File: config.mk
export PLATFORM = asap7
export DESIGN_NAME = regfile_write_arbiter_flat
export DESIGN_NICKNAME = d
export VERILOG_FILES = /design/src/rtl/regfile_write_arbiter_pkg.sv /design/src/rtl/regfile_write_arbiter_if.sv /design/src/rtl/regfile_write_arbiter_wr_slot.sv /design/src/rtl/regfile_write_arbiter.sv /design/src/flat_wrapper.sv
export SDC_FILE = /design/constraint.sdc
export NUM_CORES = 1
export LEC_CHECK = 0
export BUFFER_PORTS_ARGS = -buffer_cell BUFx2_ASAP7_75t_R
export CAP_MARGIN = 30
export CORE_MARGIN = 0.5
export CORE_UTILIZATION = 54
export CORNER = BC
export DETAILED_ROUTE_END_ITERATION = 10
export PLACE_DENSITY = 0.91
export SLEW_MARGIN = 20
export SYNTH_ARGS = -nofsm -noshare
export SYNTH_HDL_FRONTEND = slang
export SYNTH_SLANG_ARGS = --single-unit
File: constraint.sdc
# times in ps, capacitances in fF
create_clock -name CLK -period 240 [get_ports CLK]
set_input_delay 0 -clock CLK [delete_from_list [all_inputs] [get_ports CLK]]
set_output_delay 0 -clock CLK [all_outputs]
set_load 2 [all_outputs]
File: src/rtl/regfile_write_arbiter_pkg.sv
// Shared register-file constants and the port-owner type used by the
// write arbiter and its slots.
package regfile_pkg;
  localparam int unsigned REG_DATA_W = 8;
  localparam int unsigned REG_ADDR_W = 3;
  localparam int unsigned NUM_REGS   = 8;
  localparam logic        PORT_A     = 1'b0;
  localparam logic        PORT_B     = 1'b1;

  typedef enum logic {
    OWNER_A = PORT_A,
    OWNER_B = PORT_B
  } port_e;
endpackage

File: src/rtl/regfile_write_arbiter_if.sv
// Producer handshakes, register-file write port and scoreboard of the
// write arbiter.
interface regfile_write_arbiter_if
  import regfile_pkg::*;
#(
  parameter int unsigned DATA_W = REG_DATA_W,
  parameter int unsigned ADDR_W = REG_ADDR_W
);
  logic                   A_VALID;
  logic                   A_READY;
  logic [ADDR_W-1:0]      A_DR;
  logic [DATA_W-1:0]      A_DATA;
  logic                   B_VALID;
  logic                   B_READY;
  logic [ADDR_W-1:0]      B_DR;
  logic [DATA_W-1:0]      B_DATA;
  logic                   LD;
  logic [ADDR_W-1:0]      DR;
  logic [DATA_W-1:0]      D_OUT;
  logic [2**ADDR_W-1:0]   PEND;
  logic                   BUSY;

  modport master (
    output A_VALID, A_DR, A_DATA, B_VALID, B_DR, B_DATA,
    input  A_READY, B_READY, LD, DR, D_OUT, PEND, BUSY
  );

  modport slave (
    input  A_VALID, A_DR, A_DATA, B_VALID, B_DR, B_DATA,
    output A_READY, B_READY, LD, DR, D_OUT, PEND, BUSY
  );
endinterface

File: src/rtl/regfile_write_arbiter_wr_slot.sv
// One-entry holding buffer for a pending register write; a load on the
// draining edge refills the slot.
module wr_slot
  import regfile_pkg::*;
#(
  parameter int unsigned DATA_W = REG_DATA_W,
  parameter int unsigned ADDR_W = REG_ADDR_W
) (
  input  logic              CLK,
  input  logic              RESET_N,
  input  logic              load,
  input  logic              drain,
  input  logic [ADDR_W-1:0] load_dr,
  input  logic [DATA_W-1:0] load_data,
  output logic              full,
  output logic [ADDR_W-1:0] dr,
  output logic [DATA_W-1:0] data
);
  always_ff @(posedge CLK or negedge RESET_N) begin
    if (!RESET_N) begin
      full <= 1'b0;
      dr   <= '0;
      data <= '0;
    end else if (load) begin
      full <= 1'b1;
      dr   <= load_dr;
      data <= load_data;
    end else if (drain) begin
      full <= 1'b0;
    end
  end
endmodule

File: src/rtl/regfile_write_arbiter.sv
// Arbitrates the register-file write port between ALU (A) and load (B)
// writeback, with per-register ordering and a pending-write scoreboard.
module regfile_write_arbiter
  import regfile_pkg::*;
#(
  parameter int unsigned DATA_W = REG_DATA_W,
  parameter int unsigned ADDR_W = REG_ADDR_W,
  parameter bit          FAIR   = 1'b1
) (
  input  logic                     CLK,
  input  logic                     RESET_N,
  regfile_write_arbiter_if.slave   bus
);
  localparam int unsigned NREG = 2**ADDR_W;

  logic              full_a, full_b;
  logic [ADDR_W-1:0] dr_a, dr_b;
  logic [DATA_W-1:0] data_a, data_b;
  logic              grant_a, grant_b;
  logic              load_a, load_b;
  logic [NREG-1:0]   pend;
  port_e             age;
  port_e             last_grant;

  assign bus.A_READY = ~full_a | grant_a;
  assign bus.B_READY = ~full_b | grant_b;
  assign load_a      = bus.A_VALID & bus.A_READY;
  assign load_b      = bus.B_VALID & bus.B_READY;

  wr_slot #(.DATA_W(DATA_W), .ADDR_W(ADDR_W)) u_slot_a (
    .CLK(CLK), .RESET_N(RESET_N), .load(load_a), .drain(grant_a),
    .load_dr(bus.A_DR), .load_data(bus.A_DATA),
    .full(full_a), .dr(dr_a), .data(data_a)
  );

  wr_slot #(.DATA_W(DATA_W), .ADDR_W(ADDR_W)) u_slot_b (
    .CLK(CLK), .RESET_N(RESET_N), .load(load_b), .drain(grant_b),
    .load_dr(bus.B_DR), .load_data(bus.B_DATA),
    .full(full_b), .dr(dr_b), .data(data_b)
  );

  // Grant depends only on slot state, so READY never loops back through VALID.
  always_comb begin
    grant_a = 1'b0;
    grant_b = 1'b0;
    unique case ({full_a, full_b})
      2'b10: grant_a = 1'b1;
      2'b01: grant_b = 1'b1;
      2'b11: begin
        if (dr_a == dr_b)  grant_a = (age == OWNER_A);
        else if (FAIR)     grant_a = (last_grant == OWNER_B);
        else               grant_a = 1'b1;
        grant_b = ~grant_a;
      end
      default: ;
    endcase
  end

  always_comb begin
    bus.LD    = grant_a | grant_b;
    bus.DR    = '0;
    bus.D_OUT = '0;
    if (grant_a) begin
      bus.DR    = dr_a;
      bus.D_OUT = data_a;
    end else if (grant_b) begin
      bus.DR    = dr_b;
      bus.D_OUT = data_b;
    end
  end

  always_comb begin
    pend = '0;
    if (full_a) pend[dr_a] = 1'b1;
    if (full_b) pend[dr_b] = 1'b1;
  end

  assign bus.PEND = pend;
  assign bus.BUSY = full_a | full_b;

  // A newly loaded slot is younger than a partner that is still waiting.
  always_ff @(posedge CLK or negedge RESET_N) begin
    if (!RESET_N) begin
      age        <= OWNER_A;
      last_grant <= OWNER_B;
    end else begin
      if (load_a && load_b)                 age <= OWNER_A;
      else if (load_a && full_b && !grant_b) age <= OWNER_B;
      else if (load_b && full_a && !grant_a) age <= OWNER_A;

      if (grant_a)      last_grant <= OWNER_A;
      else if (grant_b) last_grant <= OWNER_B;
    end
  end
endmodule

File: src/flat_wrapper.sv
// flat-port wrapper written by rule: the top's interface ports become plain ports
module regfile_write_arbiter_flat import regfile_pkg::*;
#(
  parameter int unsigned DATA_W = REG_DATA_W,
  parameter int unsigned ADDR_W = REG_ADDR_W,
  parameter bit          FAIR   = 1'b1
)
  (CLK, RESET_N, bus_A_VALID, bus_A_DR, bus_A_DATA, bus_B_VALID, bus_B_DR, bus_B_DATA, bus_A_READY, bus_B_READY, bus_LD, bus_DR, bus_D_OUT, bus_PEND, bus_BUSY);
  regfile_write_arbiter_if #(.DATA_W(DATA_W), .ADDR_W(ADDR_W)) bus_i ();
  input  logic CLK;
  input  logic RESET_N;
  input wire logic [$bits(bus_i.A_VALID)-1:0] bus_A_VALID;
  input wire logic [$bits(bus_i.A_DR)-1:0] bus_A_DR;
  input wire logic [$bits(bus_i.A_DATA)-1:0] bus_A_DATA;
  input wire logic [$bits(bus_i.B_VALID)-1:0] bus_B_VALID;
  input wire logic [$bits(bus_i.B_DR)-1:0] bus_B_DR;
  input wire logic [$bits(bus_i.B_DATA)-1:0] bus_B_DATA;
  output wire logic [$bits(bus_i.A_READY)-1:0] bus_A_READY;
  output wire logic [$bits(bus_i.B_READY)-1:0] bus_B_READY;
  output wire logic [$bits(bus_i.LD)-1:0] bus_LD;
  output wire logic [$bits(bus_i.DR)-1:0] bus_DR;
  output wire logic [$bits(bus_i.D_OUT)-1:0] bus_D_OUT;
  output wire logic [$bits(bus_i.PEND)-1:0] bus_PEND;
  output wire logic [$bits(bus_i.BUSY)-1:0] bus_BUSY;
  assign bus_i.A_VALID = bus_A_VALID;
  assign bus_i.A_DR = bus_A_DR;
  assign bus_i.A_DATA = bus_A_DATA;
  assign bus_i.B_VALID = bus_B_VALID;
  assign bus_i.B_DR = bus_B_DR;
  assign bus_i.B_DATA = bus_B_DATA;
  assign bus_A_READY = bus_i.A_READY;
  assign bus_B_READY = bus_i.B_READY;
  assign bus_LD = bus_i.LD;
  assign bus_DR = bus_i.DR;
  assign bus_D_OUT = bus_i.D_OUT;
  assign bus_PEND = bus_i.PEND;
  assign bus_BUSY = bus_i.BUSY;
  regfile_write_arbiter #(.DATA_W(DATA_W), .ADDR_W(ADDR_W), .FAIR(FAIR)) u_core (.CLK(CLK), .RESET_N(RESET_N), .bus(bus_i));
endmodule
==> out/qor.csv, run 1 <==
metric;value;unit
status;finished clean;
crit-path leading delay family;compound AO/OA/AOI/OAI gates;
critical path startpoint category;register;
Reg2Reg Depth;4;
worst endpoint required time;240;ps
WP data arrival;236;ps
Design Area, Final;34.15;sq um
Max-Cap Viols;0;
Worst Path Buf+Inv;2;
Final Cycle Share;0.9814;
Reg power frac;0.275;
YS warnings;1;
# rows;25;
largest family of logic cells by synthesized area;compound AO/OA/AOI/OAI gates;
Comb power frac;0.677;
grt M4 use;0.01892;
IO Port Bufs;48;
Power Density;38400;nW/um^2
net switching power;573.6;uW
Worst Hold Margin;1.666;ps
post-synth top area share;0.3890;
drt via density;6.724;
Final #Nets;319;
Clock Path Buffers;2;
Ports;49;
TNS Setup;0;ps
RSZ-0062 raised after global routing;no;
Final Hold Viols;0;
synthesized flop and latch total;26;
# fillers;207;
r2r endpoint;u_core.u_slot_a.dr[2]$_DFFE_PN0P_;
Core Box Area;45.93;sq um
Min-Delay Startpoint;bus_A_VALID;
largest net degree at the start of global routing;27;
adder-cell area share of the yosys netlist;0;
complex-gate fraction of the synthesized area;0.2595;
asr flop ratio synth;1.000;
Clk pwr share;0.048;
CP max FO;10;
Diodes inserted;0;
CP max stage cell;DFFASRHQNx1;
crit-path max cell delay;46;ps
wire length per cell;1.786;um
vias in the first global route;2086;
drt pass-1 iters;4;
count leader, synth;INVx1;
simple-gate share of the synthesized area;0.1974;
GRT M2 Usage;0.2770;
Tot GR Track Use;0.1268;
post-synthesis xor/xnor area fraction;0.03797;
DRC;0;
share of post-route cells with drive strength above 1;0.5120;
area leader, netlist;DFFASRHQNx1;
most instantiated cells after synthesis;INVx1 (28), DFFASRHQNx1 (26), OA21x2 (13), OR4x1 (13), AND4x1 (11);
Tmin final;235.5;ps
FF-to-FF setup slack;10;ps
Avg Cell Area, Syn;0.1416;sq um
grt peak-use layer;M3;
register area share after synthesis;0.3890;
static leakage;0.01708;uW
first-pass GRT wire length;949;um
placed inst area;29.98;sq um
root buf cell;BUFx2;
final wirelength;609;um
PnR Total Power;1311;uW
worst skew pair latency;36;ps
ANT nets after route;0;
FF-to-FF Start;u_core.u_slot_a.full$_DFFE_PN0P_;
via count;2293;
worst clock skew;3.060;ps
DR iter-0 viols;59;
Hold WC Path Type;primary input to register;
Pint;737.8;uW
Final Util;0.7435;
CTS tree;done;
Slew @ Worst Pin;85.88;ps
max-slew violation count;0;
Slew headroom;0.7316;
Syn-to-layout area delta;34.75;%
Overflow after GRT;0;
GRT M3 Usage;0.2820;
kind of critical path;register to primary output;
Main synth FF type;DFFASRHQNx1;
M2 WL;179;um
crit-path cells;BUFx6f -> XOR2x2 -> OR4x1 -> AO31x2 -> OAI22x1 -> BUFx2;
die height;7.850;um
total CTS buffers;3;
synth top area cells;DFFASRHQNx1 (39%), OAI22x1 (5.8%), OA21x2 (5.2%);
CP endpoint kind;primary output;
clock-pin slew on the worst setup and hold paths;30;ps
hold path cells;5;
WL M4;82;um
worst hold endpoint;u_core.age$_DFFE_PN0P_;
GPL Wtd Cong;0.5169;
die area;61.62;sq um
H-tree depth;1;
initial core utilization;0.5517;
Synth Cell Area;25.34;sq um
wire length on M3;326;um
Worst VDD drop;8024;uV
Switching Share;0.4374;
Fmax;4246;MHz
Post-DP HPWL;394.2;um
Final setup viols;0;
CTS sink cnt;26;
Die Wd;7.850;um
Distinct cells, synth;32;
Post-Synthesis Cells;179;
==> power by group through the flow <==
stage / clock [uW] / sequential [uW] / combinational (uW)
2_1_floorplan: 0 / 347 / 702
3_3_place_gp: 0 / 391 / 763
3_5_place_dp: 0 / 394 / 771
4_1_cts: 63.4 / 361 / 850
5_1_grt: 68.1 / 364 / 914
6_report: 63.4 / 360 / 888
==> sequential cells by signal, summed over array words and instances (netlist names) <==
signal,count
u_core.u_slot_a.data,8
u_core.u_slot_b.data,8
u_core.u_slot_a.dr,3
u_core.u_slot_b.dr,3
u_core.age,1
u_core.last_grant,1
u_core.u_slot_a.full,1
u_core.u_slot_b.full,1
==> what timing repair did <==
| item | CTS | global route |
|---|---|---|
| resized for setup | 0 | 2 |
| endpoints found under the hold margin | 51 | 0 |
| hold buffers | 41 | 0 |
| setup buffers | 6 | 3 |
| setup endpoints to repair | 10 | 10 |
==> cell type report <==
type | instances | area (sq um) | area share
sequential | 26 | 9.856 | 0.2886
multi-input combinational | 107 | 12.54 | 0.3672
tie | 26 | 1.137 | 0.03330
timing repair buffer | 101 | 7.713 | 0.2259
inverter | 28 | 1.225 | 0.03587
tap | 50 | 1.458 | 0.04270
clock buffer | 3 | 0.2187 | 0.006405
==> worst max-delay path by stage <==
stage / cells past startpoint / start / endpoint / slack (ps)
global placement: 4 / u_core.u_slot_b.full$_DFFE_PN0P_ / u_core.u_slot_a.data[2]$_DFFE_PN0P_ / 21
CTS: 6 / u_core.u_slot_b.dr[0]$_DFFE_PN0P_ / bus_DR[1] / 3
finish: 6 / u_core.u_slot_b.dr[1]$_DFFE_PN0P_ / bus_DR[1] / 4
global route: 6 / u_core.u_slot_b.dr[1]$_DFFE_PN0P_ / bus_DR[1] / 0.05
floorplan: 6 / u_core.u_slot_b.dr[1]$_DFFE_PN0P_ / u_core.u_slot_b.dr[0]$_DFFE_PN0P_ / 55
detailed placement: 4 / u_core.u_slot_b.full$_DFFE_PN0P_ / u_core.u_slot_a.data[2]$_DFFE_PN0P_ / 20
==> cell families (layout without fill, tap and decap cells) <==
group	count (synthesis)	after routing
other	1	26
flip-flops	26	26
AND/OR/NAND/NOR	47	47
XOR/XNOR	6	6
AO/OA/AOI/OAI	54	54
buffers and inverters	45	132
==> worst reg2reg max path: cells and delay by family, from the launching register on <==
family | cells | stage delay [ps]
flip-flops | 1 | 70
AO/OA/AOI/OAI | 2 | 79
AND/OR/NAND/NOR | 2 | 69
==> metal layers <==
| layer | share of wire | vias up |
|---|---|---|
| M7 | 0 | - |
| M1 | - | 847 |
| M2 | 0.29 | 1197 |
| M5 | 0.034 | 0 |
| M4 | 0.13 | 33 |
| M3 | 0.54 | 216 |
| M6 | 0 | 0 |
==> placed cells by master (no fill, tap or decap), drive strengths merged <==
cell type,Yosys,final
DFFASRHQN,26,26
AO31,3,3
NAND2,4,4
OA21,13,13
OAI21,1,1
AND5,2,2
OR4,13,13
NOR3,1,1
OR2,1,1
AND3,1,1
OR3,4,4
INV,28,28
AND2,4,4
NOR2,3,3
OA211,2,2
OAI22,10,10
BUF,17,104
OR5,1,1
AND4,11,11
AO21,15,15
XNOR2,3,3
AO33,4,4
XOR2,3,3
AO32,6,6
NAND3,2,2
TIEHI,1,26
==> stage by stage <==
step           std cells  setup WS [ps]
3_3_place_gp         288          21.37
2_1_floorplan        204          54.86
5_1_grt              341        0.04874
6_report             341          4.466
4_1_cts              338          2.509
3_5_place_dp         288          19.85
(Power assumes the default switching activity.)
==> inputs of run 2 (changes only) <==
Settings changed: SETUP_SLACK_MARGIN from default to 40.0.
==> run 2 against run 1 <==
  * Clock power increased by 2%
  * Utilization is 7.2 points higher
  * Cell area up 9.7%
  * Maximum frequency rose by 1.9%
  * Register-to-register slack improved by 27 ps
  * Sequential power is essentially flat
  * Setup slack better by 4.4 ps
  * Hold slack worse by 0.30 ps
  * Combinational power rose by 23%
  * Clock-buffer cell count unchanged
  * Non-clock buffer count rose by 21
  * Critical path type unchanged
  * Largest cell class unchanged
  * Highest routed layer unchanged
==> out/qor.csv, run 2 (synthesized netlist as in run 1, its figures left out) <==
metric;value;unit;change
status;finished clean;;
Core Box Area;45.93;sq um;unchanged
worst clock skew;4.269;ps;+1.209 ps
die height;7.850;um;unchanged
vias in the first global route;2252;;+8.0%
Diodes inserted;0;;unchanged
final wirelength;741;um;+22%
total CTS buffers;3;;unchanged
Syn-to-layout area delta;47.81;%;
Final Util;0.8156;;+0.07206
cell mode on critical path;BUFx3;;
GPL Wtd Cong;0.5169;;unchanged
share of post-route cells with drive strength above 1;0.5619;;+0.04988
Max-Cap Viols;0;;unchanged
Worst VDD drop;8870;uV;+11%
Die Wd;7.850;um;unchanged
most frequent cells in the layout;BUFx2 (79), BUFx3 (39), INVx1 (27);;
Tmin final;231.1;ps;-4.412 ps
CTS tree;done;;
FF-to-FF Start;u_core.u_slot_b.full$_DFFE_PN0P_;;
DRC;0;;unchanged
crit-path max cell delay;57;ps;+11 ps
TNS Setup;0;ps;unchanged
Slew @ Worst Pin;90.11;ps;+4.238 ps
crit path capture;bus_D_OUT[1];;
r2r endpoint;u_core.u_slot_b.data[4]$_DFFE_PN0P_;;
clock-pin slew on the worst setup and hold paths;33;ps;+3 ps
Final Cycle Share;0.9630;;-0.01838
Hold WC Path Type;primary input to register;;
RSZ-0062 raised after global routing;yes;;
max-slew violation count;0;;unchanged
IO Port Bufs;48;;unchanged
DR iter-0 viols;62;;+5.1%
Overflow after GRT;0;;unchanged
Power Density;40440;nW/um^2;+5.3%
Critical Path Source;u_core.u_slot_b.dr[0]$_DFFE_PN0P_;;
drt via density;7.151;;+6.3%
initial core utilization;0.5517;;unchanged
via count;2610;;+14%
Fmax;4327;MHz;+1.9%
H-tree depth;1;;unchanged
biggest regs;u_core.u_slot_a.data: 8 flops, u_core.u_slot_b.data: 8 flops;;
first-pass GRT wire length;1035;um;+9.1%
CP max stage cell;DFFASRHQNx1;;
Final #Nets;343;;+7.5%
# rows;25;;unchanged
wire length per cell;2.030;um;+14%
worst endpoint required time;240;ps;about the same
WP data arrival;231;ps;-4 ps
Slew headroom;0.7184;;-0.01324
Ports;49;;unchanged
CP max FO;5;;-5
Clock Path Buffers;2;;unchanged
FF-to-FF setup slack;37;ps;+27 ps
Post-DP HPWL;394.2;um;unchanged
largest net degree at the start of global routing;27;;unchanged
Stages on worst setup path;6;;unchanged
Final setup viols;0;;unchanged
CP endpoint kind;primary output;;
drt pass-1 iters;4;;unchanged
critical path startpoint category;register;;
Worst Path Buf+Inv;2;;unchanged
ANT nets after route;0;;unchanged
die area;61.62;sq um;unchanged
static leakage;0.02017;uW;+18%
root buf cell;BUFx2;;
crit-path cells;XOR2x2 -> OA211x2 -> OR4x1 -> BUFx3 -> OAI22x1 -> BUFx3;;
crit-path leading delay family;flip-flops;;
Final Hold Viols;0;;unchanged
worst skew pair latency;38;ps;+2 ps
Reg2Reg Depth;5;;+1
kind of critical path;register to primary output;;
Tot GR Track Use;0.1397;;+0.01289
CTS sink cnt;26;;unchanged
most common cell after layout, fill and taps aside;BUFx2;;
==> run 2: changes by cell type in the layout (fill, tap and decap cells not counted), sizes merged <==
cell	before	now
AO31	3	4
NOR3	1	2
BUF	104	125
NAND3	2	3
==> run 2: report_power, final <==
group / switching, uW / total [uW] / internal (uW)
sequential: 77.9 / 358 / 280
combinational: 516 / 1090 / 576
clock: 47.7 / 64.9 / 17.2
total: 642 / 1510 / 873
==> run 2: what timing repair did <==
| item | CTS | global route |
|---|---|---|
| endpoints found under the hold margin | 51 | 0 |
| gates resized for setup | 17 | 8 |
| hold buffers | 41 | 0 |
| setup endpoints to repair | 38 | 39 |
| gates cloned | 3 | 1 |
| setup buffers | 15 | 14 |
| pin swaps | 10 | 15 |
==> run 2: worst reg2reg max path, stage delays in order, from the launching register on <==
cell,delay [ps]
DFFASRHQNx1,48
BUFx3,24
OR2x2,22
OR5x1,46
NAND3x1,28
AO21x2,22
==> run 2: through the flow <==
step	instance area, sq um	worst slack, ps	cells	power (uW)	hold WS (ps)
after floorplan	26.43	54.86	204	1048	-25.79
after global placement	29.98	21.37	288	1153	14.94
after detailed placement	29.98	19.85	288	1165	15.01
after CTS	35.59	10.90	350	1374	1.377
after global routing	37.46	7.502	365	1548	0.4213
final	37.46	8.878	365	1515	1.363
==> run 2: worst min-delay path by stage <==
stage                      startpoint                                  end  slack, ps  cells after the start
after floorplan               RESET_N        u_core.last_grant$_DFFE_PN1P_        -26                      0
after global placement        RESET_N  u_core.u_slot_a.data[5]$_DFFE_PN0P_         15                      1
after detailed placement      RESET_N  u_core.u_slot_a.data[5]$_DFFE_PN0P_         15                      1
after CTS                 bus_A_VALID               u_core.age$_DFFE_PN0P_          1                      5
after global routing      bus_A_VALID               u_core.age$_DFFE_PN0P_        0.4                      5
final                     bus_A_VALID               u_core.age$_DFFE_PN0P_          1                      5
==> run 2: layer usage <==
layer	up-vias	share of wire	track usage	wire, um
M1	901	-	-	-
M2	1357	0.27	0.2980	202
M3	300	0.53	0.3101	396
M4	52	0.15	0.02523	112
M5	0	0.042	0.04047	31
M6	0	0	0	0
M7	-	0	0	0
==> run 2: layout make-up <==
type                    instances  area (sq um)
clock buffers                   3        0.2187
fillers                       179         8.471
repair buffers                122         9.973
tie cells                      26         1.137
flip-flops and latches         26         9.856
inverters                      28         1.239
well taps                      50         1.458
multi-input cells             110         13.57
==> inputs of run 3 (changes only) <==
Settings changed: CORE_UTILIZATION 54 to 56, CTS_BUF_LIST from default to BUFx4_ASAP7_75t_R BUFx8_ASAP7_75t_R, GPL_TIMING_DRIVEN from default to 1, PLACE_DENSITY 0.91 to 0.94.
==> run 3 against run 2 <==
  * Combinational power rose by 5%
  * Total power up 5.1%
  * Via count is 5.5% higher
  * Sequential share of layout area is 0.12 points lower
==> out/qor.csv, run 3 (synthesized netlist as in run 1, its figures left out) <==
metric;value;unit;change
largest net degree at the start of global routing;27;;unchanged
critical path startpoint category;register;;
# fillers;140;;-22%
DRC;0;;unchanged
RSZ-0062 raised after global routing;yes;;
most common cell after layout, fill and taps aside;BUFx2;;
crit-path leading delay family;flip-flops;;
root buf cell;BUFx4;;
Overflow after GRT;0;;unchanged
crit-path max cell delay;54;ps;-3 ps
Stages on worst setup path;5;;-1
worst clock skew;3.720;ps;-0.5487 ps
hold path cells;4;;-1
CP max FO;6;;+1
Final Cycle Share;0.9508;;-0.01225
ANT nets after route;0;;unchanged
Hold WC Path Type;primary input to register;;
M2 WL;219;um;+8.4%
IO Port Bufs;48;;unchanged
CTS sink cnt;26;;unchanged
wire length on M3;415;um;+4.8%
wire length per cell;2.239;um;+10%
Final #Nets;343;;unchanged
register area;9.856;sq um;unchanged
first-pass GRT wire length;1177;um;+14%
Fmax;4382;MHz;+1.3%
Worst VDD drop;9128;uV;+2.9%
Final Hold Viols;0;;unchanged
vias in the first global route;2374;;+5.4%
Clock Path Buffers;2;;unchanged
DR iter-0 viols;43;;-31%
CP endpoint kind;primary output;;
Post-DP HPWL;389.5;um;-1.2%
CTS tree;done;;
biggest regs;u_core.u_slot_a.data: 8 flops, u_core.u_slot_b.data: 8 flops;;
status;finished clean;;
max-slew violation count;0;;unchanged
Power Density;42300;nW/um^2;+4.6%
Final setup viols;0;;unchanged
worst skew pair latency;42;ps;+4 ps
Slew @ Worst Pin;86.37;ps;-3.744 ps
Core Box Area;43.04;sq um;-6.3%
total CTS buffers;3;;unchanged
Tmin final;228.2;ps;-2.939 ps
Diodes inserted;0;;unchanged
clock-pin slew on the worst setup and hold paths;23;ps;-9 ps
die height;7.726;um;-1.6%
CP max stage cell;DFFASRHQNx1;;
GPL Wtd Cong;0.5277;;+2.1%
WL M4;131;um;+17%
via count;2754;;+5.5%
# rows;24;;-4.0%
die area;59.69;sq um;-3.1%
crit-path cells;XOR2x2 -> OA211x2 -> OR4x2 -> OAI22x1 -> BUFx3;;
Reg2Reg Depth;6;;+1
share of post-route cells with drive strength above 1;0.5665;;+0.004551
Worst Path Buf+Inv;1;;-1
Tot GR Track Use;0.1629;;+0.02320
area of the multi-input gates;13.84;sq um;+1.9%
TNS Setup;0;ps;unchanged
drt via density;7.566;;+5.8%
Slew headroom;0.7301;;+0.01170
setup ws final;11.82;ps;+2.939 ps
initial core utilization;0.5888;;+0.03701
Max-Cap Viols;0;;unchanged
most frequent cells in the layout;BUFx2 (78), BUFx3 (37), INVx1 (28);;
pre-CTS setup slack;20.92;ps;+1.074 ps
H-tree depth;1;;unchanged
Final Util;0.8743;;+0.05877
WP data arrival;228;ps;-3 ps
Syn-to-layout area delta;48.50;%;
final wirelength;815;um;+10%
Die Wd;7.726;um;-1.6%
kind of critical path;register to primary output;;
static leakage;0.02038;uW;+1.1%
drt pass-1 iters;4;;unchanged
Ports;49;;unchanged
worst endpoint required time;240;ps;about the same
run 3: path summary, 6_finish.rpt:
path	startpoint	endpoint	slack, ps
worst max-delay path	u_core.u_slot_b.dr[2]$_DFFE_PN0P_	bus_D_OUT[7]	12
worst min-delay path	bus_A_DATA[2]	u_core.u_slot_a.data[2]$_DFFE_PN0P_	0.5
worst max register to register	u_core.u_slot_b.dr[2]$_DFFE_PN0P_	u_core.u_slot_b.data[4]$_DFFE_PN0P_	19
worst min register to register	u_core.u_slot_b.data[4]$_DFFE_PN0P_	u_core.u_slot_b.data[4]$_DFFE_PN0P_	55
max in group asynchronous	RESET_N	u_core.last_grant$_DFFE_PN1P_	194
min in group asynchronous	RESET_N	u_core.u_slot_a.data[2]$_DFFE_PN0P_	2
run 3: metrics by stage:
step / power [uW] / area, sq um / instances / hold WS, ps
after floorplan: 1048 / 26.43 / 204 / -25.79
after global placement: 1161 / 30.01 / 287 / 14.98
after detailed placement: 1170 / 30.01 / 287 / 14.27
after CTS: 1446 / 36.35 / 354 / 0.3622
after global routing: 1617 / 37.63 / 364 / 0.1481
final: 1592 / 37.63 / 364 / 0.5314
run 3: area by class of cell:
cell class / instances / area share
Inverter: 28 / 0.03255
Timing Repair Buffer: 121 / 0.2604
Sequential cell: 26 / 0.2619
Tap cell: 48 / 0.03719
Multi-Input combinational cell: 111 / 0.3677
Tie cell: 26 / 0.03022
Clock buffer: 3 / 0.008136
Clock inverter: 1 / 0.001937
run 3: repair_timing:
item / CTS / global route
setup buffers: 16 / 9
gates resized for setup: 22 / 7
gates cloned: 4 / 1
pin swaps: 35 / 17
hold endpoints to repair: 51 / 0
endpoints found under the setup margin: 38 / 35
hold buffers: 43 / 0
run 3: power breakdown:
part	total [uW]	internal (uW)	switching, uW
sequential	369	280	88.8
combinational	1140	595	543
clock	85.5	32.6	52.9
run 3: worst min-delay path: stages:
cell    delay [ps]
BUFx2           11
BUFx2           12
OR4x1           21
OA21x2          12
run 3: layer usage:
layer,part of all wire,vias to the layer above,global-route usage
M5,0.060,0,0.05768
M7,0,-,0
M1,-,903,-
M2,0.27,1402,0.3555
M3,0.51,380,0.3438
M4,0.16,69,0.03569
M6,0,0,0
